===== config.mk =====
export PLATFORM = asap7
export DESIGN_NAME = vga_pattern_gen_flat
export DESIGN_NICKNAME = d
export VERILOG_FILES = /design/src/rtl/vga_pattern_gen_if.sv /design/src/rtl/vga_pattern_gen.sv /design/src/flat_wrapper.sv
export SDC_FILE = /design/constraint.sdc
export NUM_CORES = 1
export LEC_CHECK = 0
export BUFFER_PORTS_ARGS = -buffer_cell BUFx4_ASAP7_75t_R
export CELL_PAD_IN_SITES_DETAIL_PLACEMENT = 1
export CELL_PAD_IN_SITES_GLOBAL_PLACEMENT = 1
export CORE_ASPECT_RATIO = 0.7
export CORE_MARGIN = 1
export CORE_UTILIZATION = 44
export CORNER = WC
export DETAILED_ROUTE_END_ITERATION = 6
export PLACE_DENSITY_LB_ADDON = 0.1
export REMOVE_ABC_BUFFERS = 1
export SLEW_MARGIN = 25
export SYNTH_ARGS = -nofsm -noshare
export SYNTH_HDL_FRONTEND = slang
export SYNTH_SLANG_ARGS = --single-unit

===== constraint.sdc =====
# times in ps, capacitances in fF
create_clock -name clk -period 480 [get_ports clk]
set_input_delay 24 -clock clk [delete_from_list [all_inputs] [get_ports clk]]
set_output_delay 24 -clock clk [all_outputs]
set_load 10 [all_outputs]

===== src/rtl/vga_pattern_gen_if.sv =====
// Pixel-side signal bundle between the sync generators/colour mux and the pattern generator.
interface vga_pattern_gen_if;
  logic       h_display;
  logic       v_display;
  logic [1:0] mode;
  logic [1:0] R_out;
  logic [1:0] G_out;
  logic [1:0] B_out;
  logic [9:0] x_pos;
  logic [8:0] y_pos;

  modport master (
    output h_display, v_display, mode,
    input  R_out, G_out, B_out, x_pos, y_pos
  );

  modport slave (
    input  h_display, v_display, mode,
    output R_out, G_out, B_out, x_pos, y_pos
  );
endinterface


===== src/rtl/vga_pattern_gen.sv =====
// Test-pattern pixel source: bars, checkerboard, bouncing box or grey, one cycle after each active pixel.
module vga_pattern_gen #(
  parameter int H_ACTIVE = 640,
  parameter int V_ACTIVE = 480,
  parameter int BOX      = 32,
  parameter int BAR_W    = 80
) (
  input logic              clk,
  input logic              reset,
  vga_pattern_gen_if.slave vga
);
  localparam logic [9:0]  X_MAX   = 10'(H_ACTIVE - 1);
  localparam logic [8:0]  Y_MAX   = 9'(V_ACTIVE - 1);
  localparam logic [9:0]  BX_MAX  = 10'(H_ACTIVE - BOX);
  localparam logic [8:0]  BY_MAX  = 9'(V_ACTIVE - BOX);
  localparam logic [6:0]  BAR_MAX = 7'(BAR_W - 1);
  localparam logic [10:0] BOX_W   = 11'(BOX);

  logic       h_d_q, h_d_d, v_d_q, v_d_d;
  logic [9:0] x_cnt_q, x_cnt_d;
  logic [6:0] bar_sub_q, bar_sub_d;
  logic [2:0] bar_idx_q, bar_idx_d;
  logic [8:0] y_cnt_q, y_cnt_d;
  logic [1:0] active_mode_q, active_mode_d;
  logic [9:0] bx_q, bx_d;
  logic [8:0] by_q, by_d;
  logic       dx_q, dx_d, dy_q, dy_d;
  logic [1:0] r_q, r_d, g_q, g_d, b_q, b_d;
  logic [9:0] x_pos_q, x_pos_d;
  logic [8:0] y_pos_q, y_pos_d;

  logic       act, h_fall, frame_end, in_box;
  logic [2:0] bar_c;

  always_comb begin
    act       = vga.h_display & vga.v_display;
    h_fall    = h_d_q & ~vga.h_display;
    frame_end = v_d_q & ~vga.v_display;
    h_d_d     = vga.h_display;
    v_d_d     = vga.v_display;

    x_cnt_d       = x_cnt_q;
    bar_sub_d     = bar_sub_q;
    bar_idx_d     = bar_idx_q;
    y_cnt_d       = y_cnt_q;
    active_mode_d = active_mode_q;
    bx_d          = bx_q;
    by_d          = by_q;
    dx_d          = dx_q;
    dy_d          = dy_q;

    // x_cnt/bar_* describe the pixel being sampled this cycle, not the one on the outputs
    if (act) begin
      if (x_cnt_q != X_MAX) x_cnt_d = x_cnt_q + 10'd1;
      if (bar_sub_q == BAR_MAX) begin
        bar_sub_d = 7'd0;
        if (bar_idx_q != 3'd7) bar_idx_d = bar_idx_q + 3'd1;
      end else begin
        bar_sub_d = bar_sub_q + 7'd1;
      end
    end else begin
      x_cnt_d   = 10'd0;
      bar_sub_d = 7'd0;
      bar_idx_d = 3'd0;
    end

    if (!vga.v_display)                  y_cnt_d = 9'd0;
    else if (h_fall && y_cnt_q != Y_MAX) y_cnt_d = y_cnt_q + 9'd1;

    if (frame_end) begin
      active_mode_d = vga.mode;
      if (active_mode_q == 2'd2) begin
        if (dx_q) begin
          if (bx_q == BX_MAX) begin dx_d = 1'b0; bx_d = bx_q - 10'd1; end
          else                                   bx_d = bx_q + 10'd1;
        end else begin
          if (bx_q == 10'd0)  begin dx_d = 1'b1; bx_d = 10'd1; end
          else                                   bx_d = bx_q - 10'd1;
        end
        if (dy_q) begin
          if (by_q == BY_MAX) begin dy_d = 1'b0; by_d = by_q - 9'd1; end
          else                                   by_d = by_q + 9'd1;
        end else begin
          if (by_q == 9'd0)   begin dy_d = 1'b1; by_d = 9'd1; end
          else                                   by_d = by_q - 9'd1;
        end
      end
    end

    bar_c  = 3'd7 - bar_idx_q;
    in_box = ({1'b0, x_cnt_q} >= {1'b0, bx_q}) && ({1'b0, x_cnt_q} < ({1'b0, bx_q} + BOX_W)) &&
             ({2'b00, y_cnt_q} >= {2'b00, by_q}) && ({2'b00, y_cnt_q} < ({2'b00, by_q} + BOX_W));

    r_d     = 2'b00;
    g_d     = 2'b00;
    b_d     = 2'b00;
    x_pos_d = act ? x_cnt_q : 10'd0;
    y_pos_d = y_cnt_q;
    if (act) begin
      case (active_mode_q)
        2'd0: begin
          r_d = {2{bar_c[2]}};
          g_d = {2{bar_c[1]}};
          b_d = {2{bar_c[0]}};
        end
        2'd1: begin
          if (x_cnt_q[5] ^ y_cnt_q[5]) begin r_d = 2'b11; g_d = 2'b11; b_d = 2'b11; end
        end
        2'd2: begin
          if (in_box) r_d = 2'b11;
          else        b_d = 2'b01;
        end
        default: begin r_d = 2'b10; g_d = 2'b10; b_d = 2'b10; end
      endcase
    end
  end

  always_ff @(posedge clk) begin
    if (reset) begin
      h_d_q         <= 1'b0;
      v_d_q         <= 1'b0;
      x_cnt_q       <= 10'd0;
      bar_sub_q     <= 7'd0;
      bar_idx_q     <= 3'd0;
      y_cnt_q       <= 9'd0;
      active_mode_q <= 2'd0;
      bx_q          <= 10'd0;
      by_q          <= 9'd0;
      dx_q          <= 1'b1;
      dy_q          <= 1'b1;
      r_q           <= 2'b00;
      g_q           <= 2'b00;
      b_q           <= 2'b00;
      x_pos_q       <= 10'd0;
      y_pos_q       <= 9'd0;
    end else begin
      h_d_q         <= h_d_d;
      v_d_q         <= v_d_d;
      x_cnt_q       <= x_cnt_d;
      bar_sub_q     <= bar_sub_d;
      bar_idx_q     <= bar_idx_d;
      y_cnt_q       <= y_cnt_d;
      active_mode_q <= active_mode_d;
      bx_q          <= bx_d;
      by_q          <= by_d;
      dx_q          <= dx_d;
      dy_q          <= dy_d;
      r_q           <= r_d;
      g_q           <= g_d;
      b_q           <= b_d;
      x_pos_q       <= x_pos_d;
      y_pos_q       <= y_pos_d;
    end
  end

  assign vga.R_out = r_q;
  assign vga.G_out = g_q;
  assign vga.B_out = b_q;
  assign vga.x_pos = x_pos_q;
  assign vga.y_pos = y_pos_q;
endmodule

===== src/flat_wrapper.sv =====
// flat-port wrapper written by rule: the top's interface ports become plain ports
module vga_pattern_gen_flat 
#(
  parameter int H_ACTIVE = 640,
  parameter int V_ACTIVE = 480,
  parameter int BOX      = 32,
  parameter int BAR_W    = 80
)
  (clk, reset, vga_h_display, vga_v_display, vga_mode, vga_R_out, vga_G_out, vga_B_out, vga_x_pos, vga_y_pos);
  vga_pattern_gen_if vga_i ();
  input logic clk;
  input logic reset;
  input wire logic [$bits(vga_i.h_display)-1:0] vga_h_display;
  input wire logic [$bits(vga_i.v_display)-1:0] vga_v_display;
  input wire logic [$bits(vga_i.mode)-1:0] vga_mode;
  output wire logic [$bits(vga_i.R_out)-1:0] vga_R_out;
  output wire logic [$bits(vga_i.G_out)-1:0] vga_G_out;
  output wire logic [$bits(vga_i.B_out)-1:0] vga_B_out;
  output wire logic [$bits(vga_i.x_pos)-1:0] vga_x_pos;
  output wire logic [$bits(vga_i.y_pos)-1:0] vga_y_pos;
  assign vga_i.h_display = vga_h_display;
  assign vga_i.v_display = vga_v_display;
  assign vga_i.mode = vga_mode;
  assign vga_R_out = vga_i.R_out;
  assign vga_G_out = vga_i.G_out;
  assign vga_B_out = vga_i.B_out;
  assign vga_x_pos = vga_i.x_pos;
  assign vga_y_pos = vga_i.y_pos;
  vga_pattern_gen #(.H_ACTIVE(H_ACTIVE), .V_ACTIVE(V_ACTIVE), .BOX(BOX), .BAR_W(BAR_W)) u_core (.clk(clk), .reset(reset), .vga(vga_i));
endmodule

==> Yosys cells after proc, flatten, opt, wreduce, memory -nomap -nowiden <==
Index checks and enable logic that the tools add are counted.
{ "op_classes": {"eq_ne": 8, "n_reduce_logical": 12, "addsub": 11, "magnitude_cmp": 4, "bitwise_logic": 7, "mux": 18} }
{ "ops": {"columns": ["op", "n"], "rows": [
  ["2-to-1 mux 10 bit", 3],
  ["2-to-1 mux 9 bit", 3],
  ["adder 10 x 1 -> 10 bit, second input constant", 2],
  ["adder 9 x 1 -> 9 bit, second input constant", 2],
  ["case mux 2 bit (3 select lines)", 3],
  ["adder 10 x 6 -> 11 bit, second input constant", 1],
  ["< comparator 10 x 11 -> 1 bit", 1],
  ["< comparator 9 x 11 -> 1 bit", 1],
  ["adder 9 x 6 -> 10 bit, second input constant", 1],
  ["== test 10 bit, second input constant", 1],
  [">= comparator 10 bit", 1],
  ["logical NOT 10 bit", 1],
  ["inequality test 10 bit, second input constant", 1],
  ["subtractor 10 x 1 -> 10 bit, second input constant", 1],
  ["== test 9 bit, second input constant", 1],
  [">= comparator 9 bit", 1],
  ["logical NOT 9 bit", 1],
  ["inequality test 9 bit, second input constant", 1],
  ["subtractor 9 x 1 -> 9 bit, second input constant", 1],
  ["adder 7 x 1 -> 7 bit, second input constant", 1],
  ["== test 7 bit, second input constant", 1],
  ["2-to-1 mux 1 bit", 7],
  ["logical AND 1 bit", 4],
  ["2-to-1 mux 2 bit", 2],
  ["12 further kinds", 18]
]} }
{ "totals": {"ff_bits": 79, "elab_cells": 76, "out_inout_bits": 25, "in_bits": 6} }

==> Longest topological paths before layout <==
Gate-level depths: netlist of the first run.
{ "logic_depth": {"word_depth": 7, "ltp_mapped": 10, "ltp_nobuf": 9} }

==> Least setup slack after synthesis of the first run <==
No wires, ideal clock.
{ "synth_timing": {"path_type": "register to register", "from": "reg u_core.by_q[0]", "to": "reg u_core.by_q[3]", "required_time_ps": 470.8, "path_stages_with_launch": 11, "arrival_ps": 522.9, "period_less_slack_ps": 532.0, "setup_time_ps": 9.2, "path_buffers": 1, "setup_slack_ps": -52.0, "path_cell_list": "DFFHQNx1 AND4x2 AND3x4 AND4x1 OR2x2 BUFx6f INVx3 OR4x1 AND3x1 OA211x2 OA21x2"} }
{ "synth_via": {"elab_chain_cells": 3, "elab_cells_between_ends": 7, "classes_between": "2 x add/sub; 1 x eq/ne; 3 x mux; 1 x reduce/logical"} }
{ "synth_rtl": {"columns": ["item", "line_no", "rtl"], "rows": [
  ["start: declaration", "vga_pattern_gen.sv:26", "logic [8:0] by_q, by_d;"],
  ["start signal: assignment", "vga_pattern_gen.sv:145", "by_q <= by_d;"],
  ["subtractor 9 x 1 -> 9 bit (tied with other cells)", "vga_pattern_gen.sv:81, vga_pattern_gen.sv:85", null],
  ["2-to-1 mux 9 bit, on equally long branches", "vga_pattern_gen.sv:84, vga_pattern_gen.sv:81", null],
  ["2-to-1 mux 9 bit (*)", "vga_pattern_gen.sv:80", "if (dy_q) begin"]
]} }
Mark *: on every way between the ends. The rest lies on a longest branch, timed or not.
A chain may end at the register's enable or synchronous reset.

==> Worst setup path in the final report of the first run <==
{ "layout_timing": {"from": "reg u_core.by_q[2]", "to": "reg u_core.by_q[3]"} }
The elaborated chain is that of the path after synthesis.

==> impl_metrics.toml, run 1 <==
[outcome]
status = "complete, but fails checks"
violations = "negative setup slack"

[hold_path]
hold_depth = 4
min_path_type = "primary input to flip-flop"
hold_path.startpoint = "reset"
worstHoldEndpoint = "u_core.vga.y_pos[7]$_SDFF_PP0_"

[sta]
fmax_ghz = 1.98
skew_ps = 7.12
finalSetupViolations = 8
post-route-period-util_pct = 105
hold_viol = 0
worst_slew_pin_slew_ps = 163
drv_slew = 0
slew-limit-headroom_pct = 49.0
fin_ws_ps = -24.4
rsz0062_at_grt = "true"
fin_crit_ps = 504

[cts]
clk_path_buf_depth = 2
insertion_delay_ps = 96
htreeDepth = 3
cts_tree = "built"
ctsRootBufferMaster = "BUFx4"
clk_pin_slew_ps = 40
numCtsBuffers = 9
cts.sinks = 79

[power]
ir_worst_vdd_v = 0.00148
powerDensity_nw_per_um2 = 3420
p_leak_nw = 1300
power_uw = 278

[critical_path]
crit_required_ps = 573
timing.reg2reg.setup_slack_ps = -24
path_class = "flip-flop to flip-flop"
r2r_start = "u_core.by_q[2]$_SDFFE_PP0P_"
crit_fanout = 6
crit_path_start_kind = "flip-flop"
r2r_end = "u_core.by_q[3]$_SDFFE_PP0P_"
worstPathArrival_ps = 597
reg2regPathDepth = 9
crit_path_end_kind = "flip-flop"

[logic_synthesis]
ys.flop_type = "DFFHQNx1"
synth-seq-area-share_pct = 34.1
ys_async_sr_fraction_pct = 0
netlist_area_um2 = 67.5
yosysMostFrequentCell = "DFFHQNx1"
synth.largest_area_cell = "DFFHQNx1"
synth_cell_types = 34
netlist.area_leader.share_pct = 34.1
synth_warnings = 1
ys_top_cells_by_area = "DFFHQNx1 34%, XNOR2x2 5.9%, AND2x2 5.4%"
ys_seq_elements = 79
synthTopCellsByCount = "79 x DFFHQNx1, 74 x INVx1, 42 x AND2x2"
syn_inst = 559
synth.avg_cell_area_um2 = 0.121

[route]
avgRoutedWirePerCell_um = 1.87
drt_wl_total_um = 1420
first_pass_iters = 4
via_count = 5180
postRouteAntennaNets = 0
drtIter0Drc = 139
drc = 0
post_drt_via_cell_ratio = 6.82

[die]
rows = 38
start_util_pct = 44.6
die-height_um = 12.4
dieWidth_um = 16.8
die_area_um2 = 208
io_pins = 31
coreArea_um2 = 151

[job]
max-cap-violations = 0

[grt]
grt_use_total_pct = 8.62
grt_pass1_wl_um = 2330
grt_max_degree = 30
grt-ovfl-total = 0
grt_pass1_vias = 4869

[layout]
num-nets-final = 685
multi_input_area_um2 = 38.4
fin_area_um2 = 81.2
post-route-util_pct = 53.7
diodes = 0
final-seq-area_um2 = 23.0
drive_gt1_share_pct = 43.6
area_growth_syn_to_layout_pct = 20.3
fillCellCount = 1113

[placement]
portBuffers = 30
postPlaceCellArea_um2 = 76.8
place_hpwl_um = 1080
gp_congestion = 0.565
## critical path, cell delays in order, from the launching register on
cell and delay [ps]:
DFFHQNx1 106, AND4x2 65, AND3x4 42, AND4x1 55, OR2x6 45, INVx3 13
OR4x1 64, AND3x1 29, OA211x2 47, OA21x2 37
## routing by layer
metal / up-vias / GRT usage, % / wire length [um]
M1: 2112 / - / -
M2: 2829 / 22.9 / 681
M3: 214 / 15.2 / 608
M4: 25 / 2.27 / 108
M5: 0 / 1.83 / 22
M6: 0 / 0 / 0
M7: - / 0 / 0
## cell type report
type                       instances  share of cell area [%]
inverter                          75                    4.08
tap                               76                    2.73
clock inverter                     5                   0.862
timing repair buffer             149                    15.3
multi-input combinational        365                    47.3
clock buffer                      11                    1.36
sequential                        79                    28.4
## sequential cells by signal (all words and copies together) (netlist names), 2 cells and up
register	flops
u_core.vga.B_out	2
u_core.x_cnt_q	10
u_core.vga.G_out	2
u_core.active_mode_q	2
u_core.bar_sub_q	7
u_core.vga.x_pos	10
u_core.bar_idx_q	3
u_core.vga.y_pos	9
u_core.y_cnt_q	9
u_core.by_q	9
u_core.vga.R_out	2
u_core.bx_q	10
## cell families (layout without fill, tap and decap cells)
| group | after synthesis | after routing | share of synthesized area, % |
|---|---|---|---|
| flip-flops | 79 | 79 | 34.1 |
| adder cells (fa/ha/maj) | 5 | 5 | 0.972 |
| AND/OR/NAND/NOR | 217 | 217 | 29.3 |
| XOR/XNOR | 32 | 32 | 7.63 |
| AO/OA/AOI/OAI | 111 | 111 | 18.6 |
| buffers and inverters | 115 | 240 | 9.40 |
## report_power, final
| part | internal (mW) | switching [mW] | total, mW |
|---|---|---|---|
| Sequential | 0.154 | 0.00123 | 0.156 |
| Clock | 0.0362 | 0.0576 | 0.0938 |
| Combinational | 0.0132 | 0.0136 | 0.0279 |
## placed cells by master, fill, tap and decap left out, types with 3 or more instances in the layout
cell      count
INVx3         3
OR2x2        13
BUFx2       103
AND4x1       13
XOR2x2        6
BUFx4        39
XNOR2x2      25
AOI211x1      4
AND3x1       39
AO221x1      10
AOI21x1       5
OR3x1        27
OA211x2      15
NOR2x1       28
AND2x2       41
DFFHQNx1     79
OAI21x1      13
OR5x1         6
NAND2x1      28
INVx1        74
AO21x1       35
BUFx3         9
MAJx2         5
BUFx6f        7
OR4x1        12
AO22x1        8
OA21x2       16
## how the worst max path moves through the flow
stage / startpoint / to / cells past startpoint
floorplan: u_core.by_q[1]$_SDFFE_PP0P_ / u_core.by_q[3]$_SDFFE_PP0P_ / 9
global placement: u_core.by_q[2]$_SDFFE_PP0P_ / u_core.by_q[3]$_SDFFE_PP0P_ / 9
detailed placement: u_core.by_q[1]$_SDFFE_PP0P_ / u_core.by_q[3]$_SDFFE_PP0P_ / 9
CTS: u_core.y_cnt_q[4]$_SDFFE_PP0P_ / u_core.vga.B_out[0]$_SDFF_PP0_ / 9
global route: u_core.by_q[2]$_SDFFE_PP0P_ / u_core.by_q[3]$_SDFFE_PP0P_ / 9
finish: u_core.by_q[2]$_SDFFE_PP0P_ / u_core.by_q[3]$_SDFFE_PP0P_ / 9
## stage by stage
| step | cells | TNS (ps) | hold slack (ps) | setup WS, ps |
|---|---|---|---|---|
| floorplan | 519 | -379 | 15.3 | -66.5 |
| global placement | 718 | -107 | 79.7 | -23.1 |
| detailed placement | 718 | -162 | 80.4 | -30.7 |
| CTS | 752 | -95.1 | 2.67 | -21.4 |
| global route | 760 | -237 | 0.187 | -33.5 |
| finish | 760 | -120 | 7.02 | -24.4 |
## repair_timing
item | CTS | global route
setup endpoints to repair | 14 | 16
pin swaps | 19 | 23
gates resized for setup | 14 | 6
hold buffers | 8 | 0
setup buffers | 10 | 8
hold endpoints to repair | 19 | 0
(Power assumes the default switching activity.)
==> run 2, diff against run 1 <==
--- a/config.mk
+++ b/config.mk
@@ -8,7 +8,7 @@
 export BUFFER_PORTS_ARGS = -buffer_cell BUFx4_ASAP7_75t_R
 export CELL_PAD_IN_SITES_DETAIL_PLACEMENT = 1
 export CELL_PAD_IN_SITES_GLOBAL_PLACEMENT = 1
-export CORE_ASPECT_RATIO = 0.7
+export CORE_ASPECT_RATIO = 0.5
 export CORE_MARGIN = 1
 export CORE_UTILIZATION = 44
 export CORNER = WC
==> run 2 against run 1 <==
  * The run still ends with negative setup slack unresolved
  * Die area is 1.1% higher
  * Critical path depth stayed put
  * Sequential power hardly changed
  * Largest cell class unchanged
  * Via count is 3.6% lower
  * Register-to-register slack better by 4 ps
  * First-iteration DRC count is 45% lower
  * Non-clock buffer count is 7 lower
  * Sequential cell count stayed put
  * Total power is 15% higher
  * Routed wire length is 4.6% lower
  * Worst hold slack better by 6.9 ps
  * Utilization is 0.18 points lower
==> impl_metrics.toml, run 2 (synthesis gave the netlist of run 1 again) <==
[sta]
post-route-period-util_pct = 104
worst_slew_pin_slew_ps = 186
drv_slew = 0
finalSetupTns_ps = -81.7
skew_ps = 6.12
rsz0062_at_grt = "true"
fmax_ghz = 2.00
slew-limit-headroom_pct = 41.7
fin_crit_ps = 501
fin_ws_ps = -20.8
finalSetupViolations = 8
hold_viol = 0
holdWs_ps = 13.9

[power]
p_clk_share_pct = 42.5
power.internal_uw = 247
p_leak_nw = 1290
ir_worst_vdd_v = 0.00138
power_frac_seq_pct = 48.9
p_comb_share_pct = 8.6
p_sw_share_pct = 22.1
powerDensity_nw_per_um2 = 3950
power.switching_uw = 70.5

[layout]
num-nets-final = 678
layout_common_cells = "96 x BUFx2, 79 x DFFHQNx1, 74 x INVx1, 41 x AND2x2"
drive_gt1_share_pct = 42.6
final_cell_count_no_fill = 740
multi_input_area_um2 = 38.3
fillCellCount = 1110
final_common_cell = "BUFx2"
final-seq-area_um2 = 23.0
area_growth_syn_to_layout_pct = 19.5
diodes = 0

[hold_path]
min_path_type = "primary input to flip-flop"
hold_path.startpoint = "vga_mode[1]"

[die]
die_area_um2 = 210
rows = 32
coreArea_um2 = 151
die-height_um = 10.8
io_pins = 31
start_util_pct = 44.8
dieWidth_um = 19.5

[critical_path]
worstPathArrival_ps = 596
crit_path_end_kind = "flip-flop"
crit_required_ps = 575
cp_cell_sequence = "AND4x2, AND3x4, AND4x1, OR2x6, INVx3, OR4x1, AND3x1, OA211x2, OA21x2"
worst_path_dominant_cell_family = "simple AND/OR/NAND/NOR gates"
crit_fanout = 7
r2r_start = "u_core.by_q[1]$_SDFFE_PP0P_"
path_class = "flip-flop to flip-flop"
crit_path_start_kind = "flip-flop"
crit_slowest_cell = "DFFHQNx1"
cp_slowest_stage_delay_ps = 106
worstSetupStartpoint = "u_core.by_q[1]$_SDFFE_PP0P_"
worst-path-buf-inv = 1

[placement]
place_hpwl_um = 1040
gp_congestion = 0.543
place_inst = 705
pre_cts_slack_ps = -31.2
portBuffers = 30

[cts]
clk_path_buf_depth = 2
htreeDepth = 3
ctsRootBufferMaster = "BUFx4"
cts.sinks = 79
clk_pin_slew_ps = 39
cts_tree = "built"
numCtsBuffers = 9
insertion_delay_ps = 94

[grt]
grt_pass1_vias = 4787
grt_pass1_wl_um = 2190
grt-ovfl-total = 0
grt_use_total_pct = 8.12
grt_max_degree = 30

[route]
drc = 0
postRouteAntennaNets = 0
dr_wl_m4_um = 54
via_count = 4992
drtIter0Drc = 77
drt_wl_total_um = 1360
avgRoutedWirePerCell_um = 1.83
wl_m2_um = 617
first_pass_iters = 4
route.m3.wl_um = 656
post_drt_via_cell_ratio = 6.75

[job]
max-cap-violations = 0

[outcome]
status = "complete, but fails checks"
violations = "negative setup slack"
run 2: power groups by stage:
stage	Combinational, mW	Clock, mW	Sequential (mW)
3_5_place_dp	0.0262	0	0.162
6_report	0.0273	0.136	0.156
4_1_cts	0.0271	0.138	0.156
3_3_place_gp	0.0262	0	0.162
5_1_grt	0.0284	0.142	0.156
2_1_floorplan	0.0170	0	0.163
run 2: metrics by stage:
stage | total power, mW | util, % | instance area [um^2]
3_3_place_gp | 0.188 | 50.6 | 76.3
4_1_cts | 0.321 | 53.0 | 79.9
3_5_place_dp | 0.189 | 50.6 | 76.3
5_1_grt | 0.326 | 53.5 | 80.6
2_1_floorplan | 0.180 | - | 64.5
6_report | 0.319 | 53.5 | 80.6
run 2: final cells by class:
cell class / instances / area share, %
timing repair buffer: 142 / 14.4
sequential: 79 / 28.6
inverter: 75 / 4.10
clock inverter: 2 / 0.181
tap: 64 / 2.31
clock buffer: 13 / 2.91
multi-input combinational: 365 / 47.5
run 2: layer usage:
metal  track usage [%]  share of wire, %
M3                16.7                48
M2                18.9                46
M7                   0                 0
M5                1.61               1.9
M6                   0                 0
M4                2.09               4.0
run 2: worst paths after layout:
check        depth (start not counted)                              endpoint  slack [ps]
max                                  9           u_core.by_q[3]$_SDFFE_PP0P_         -21
min                                  3  u_core.active_mode_q[1]$_SDFFE_PP0P_          14
min reg2reg                          2        u_core.bar_sub_q[3]$_SDFF_PP0_          98
max reg2reg                          9           u_core.by_q[3]$_SDFFE_PP0P_         -21
run 2: timing repair:
| item | 4_1_cts | 5_1_grt |
|---|---|---|
| pin swaps | 20 | 15 |
| setup buffers | 8 | 7 |
| resized for setup | 7 | 6 |
| hold buffers | 5 | 0 |
| setup endpoints to repair | 13 | 15 |
| endpoints found under the hold margin | 6 | 0 |
run 2: tightest hold or removal path, delay by kind of cell:
kind / cells / cell delay (ps)
AOI/OAI and AO/OA: 1 / 47
buffers and inverters: 2 / 60
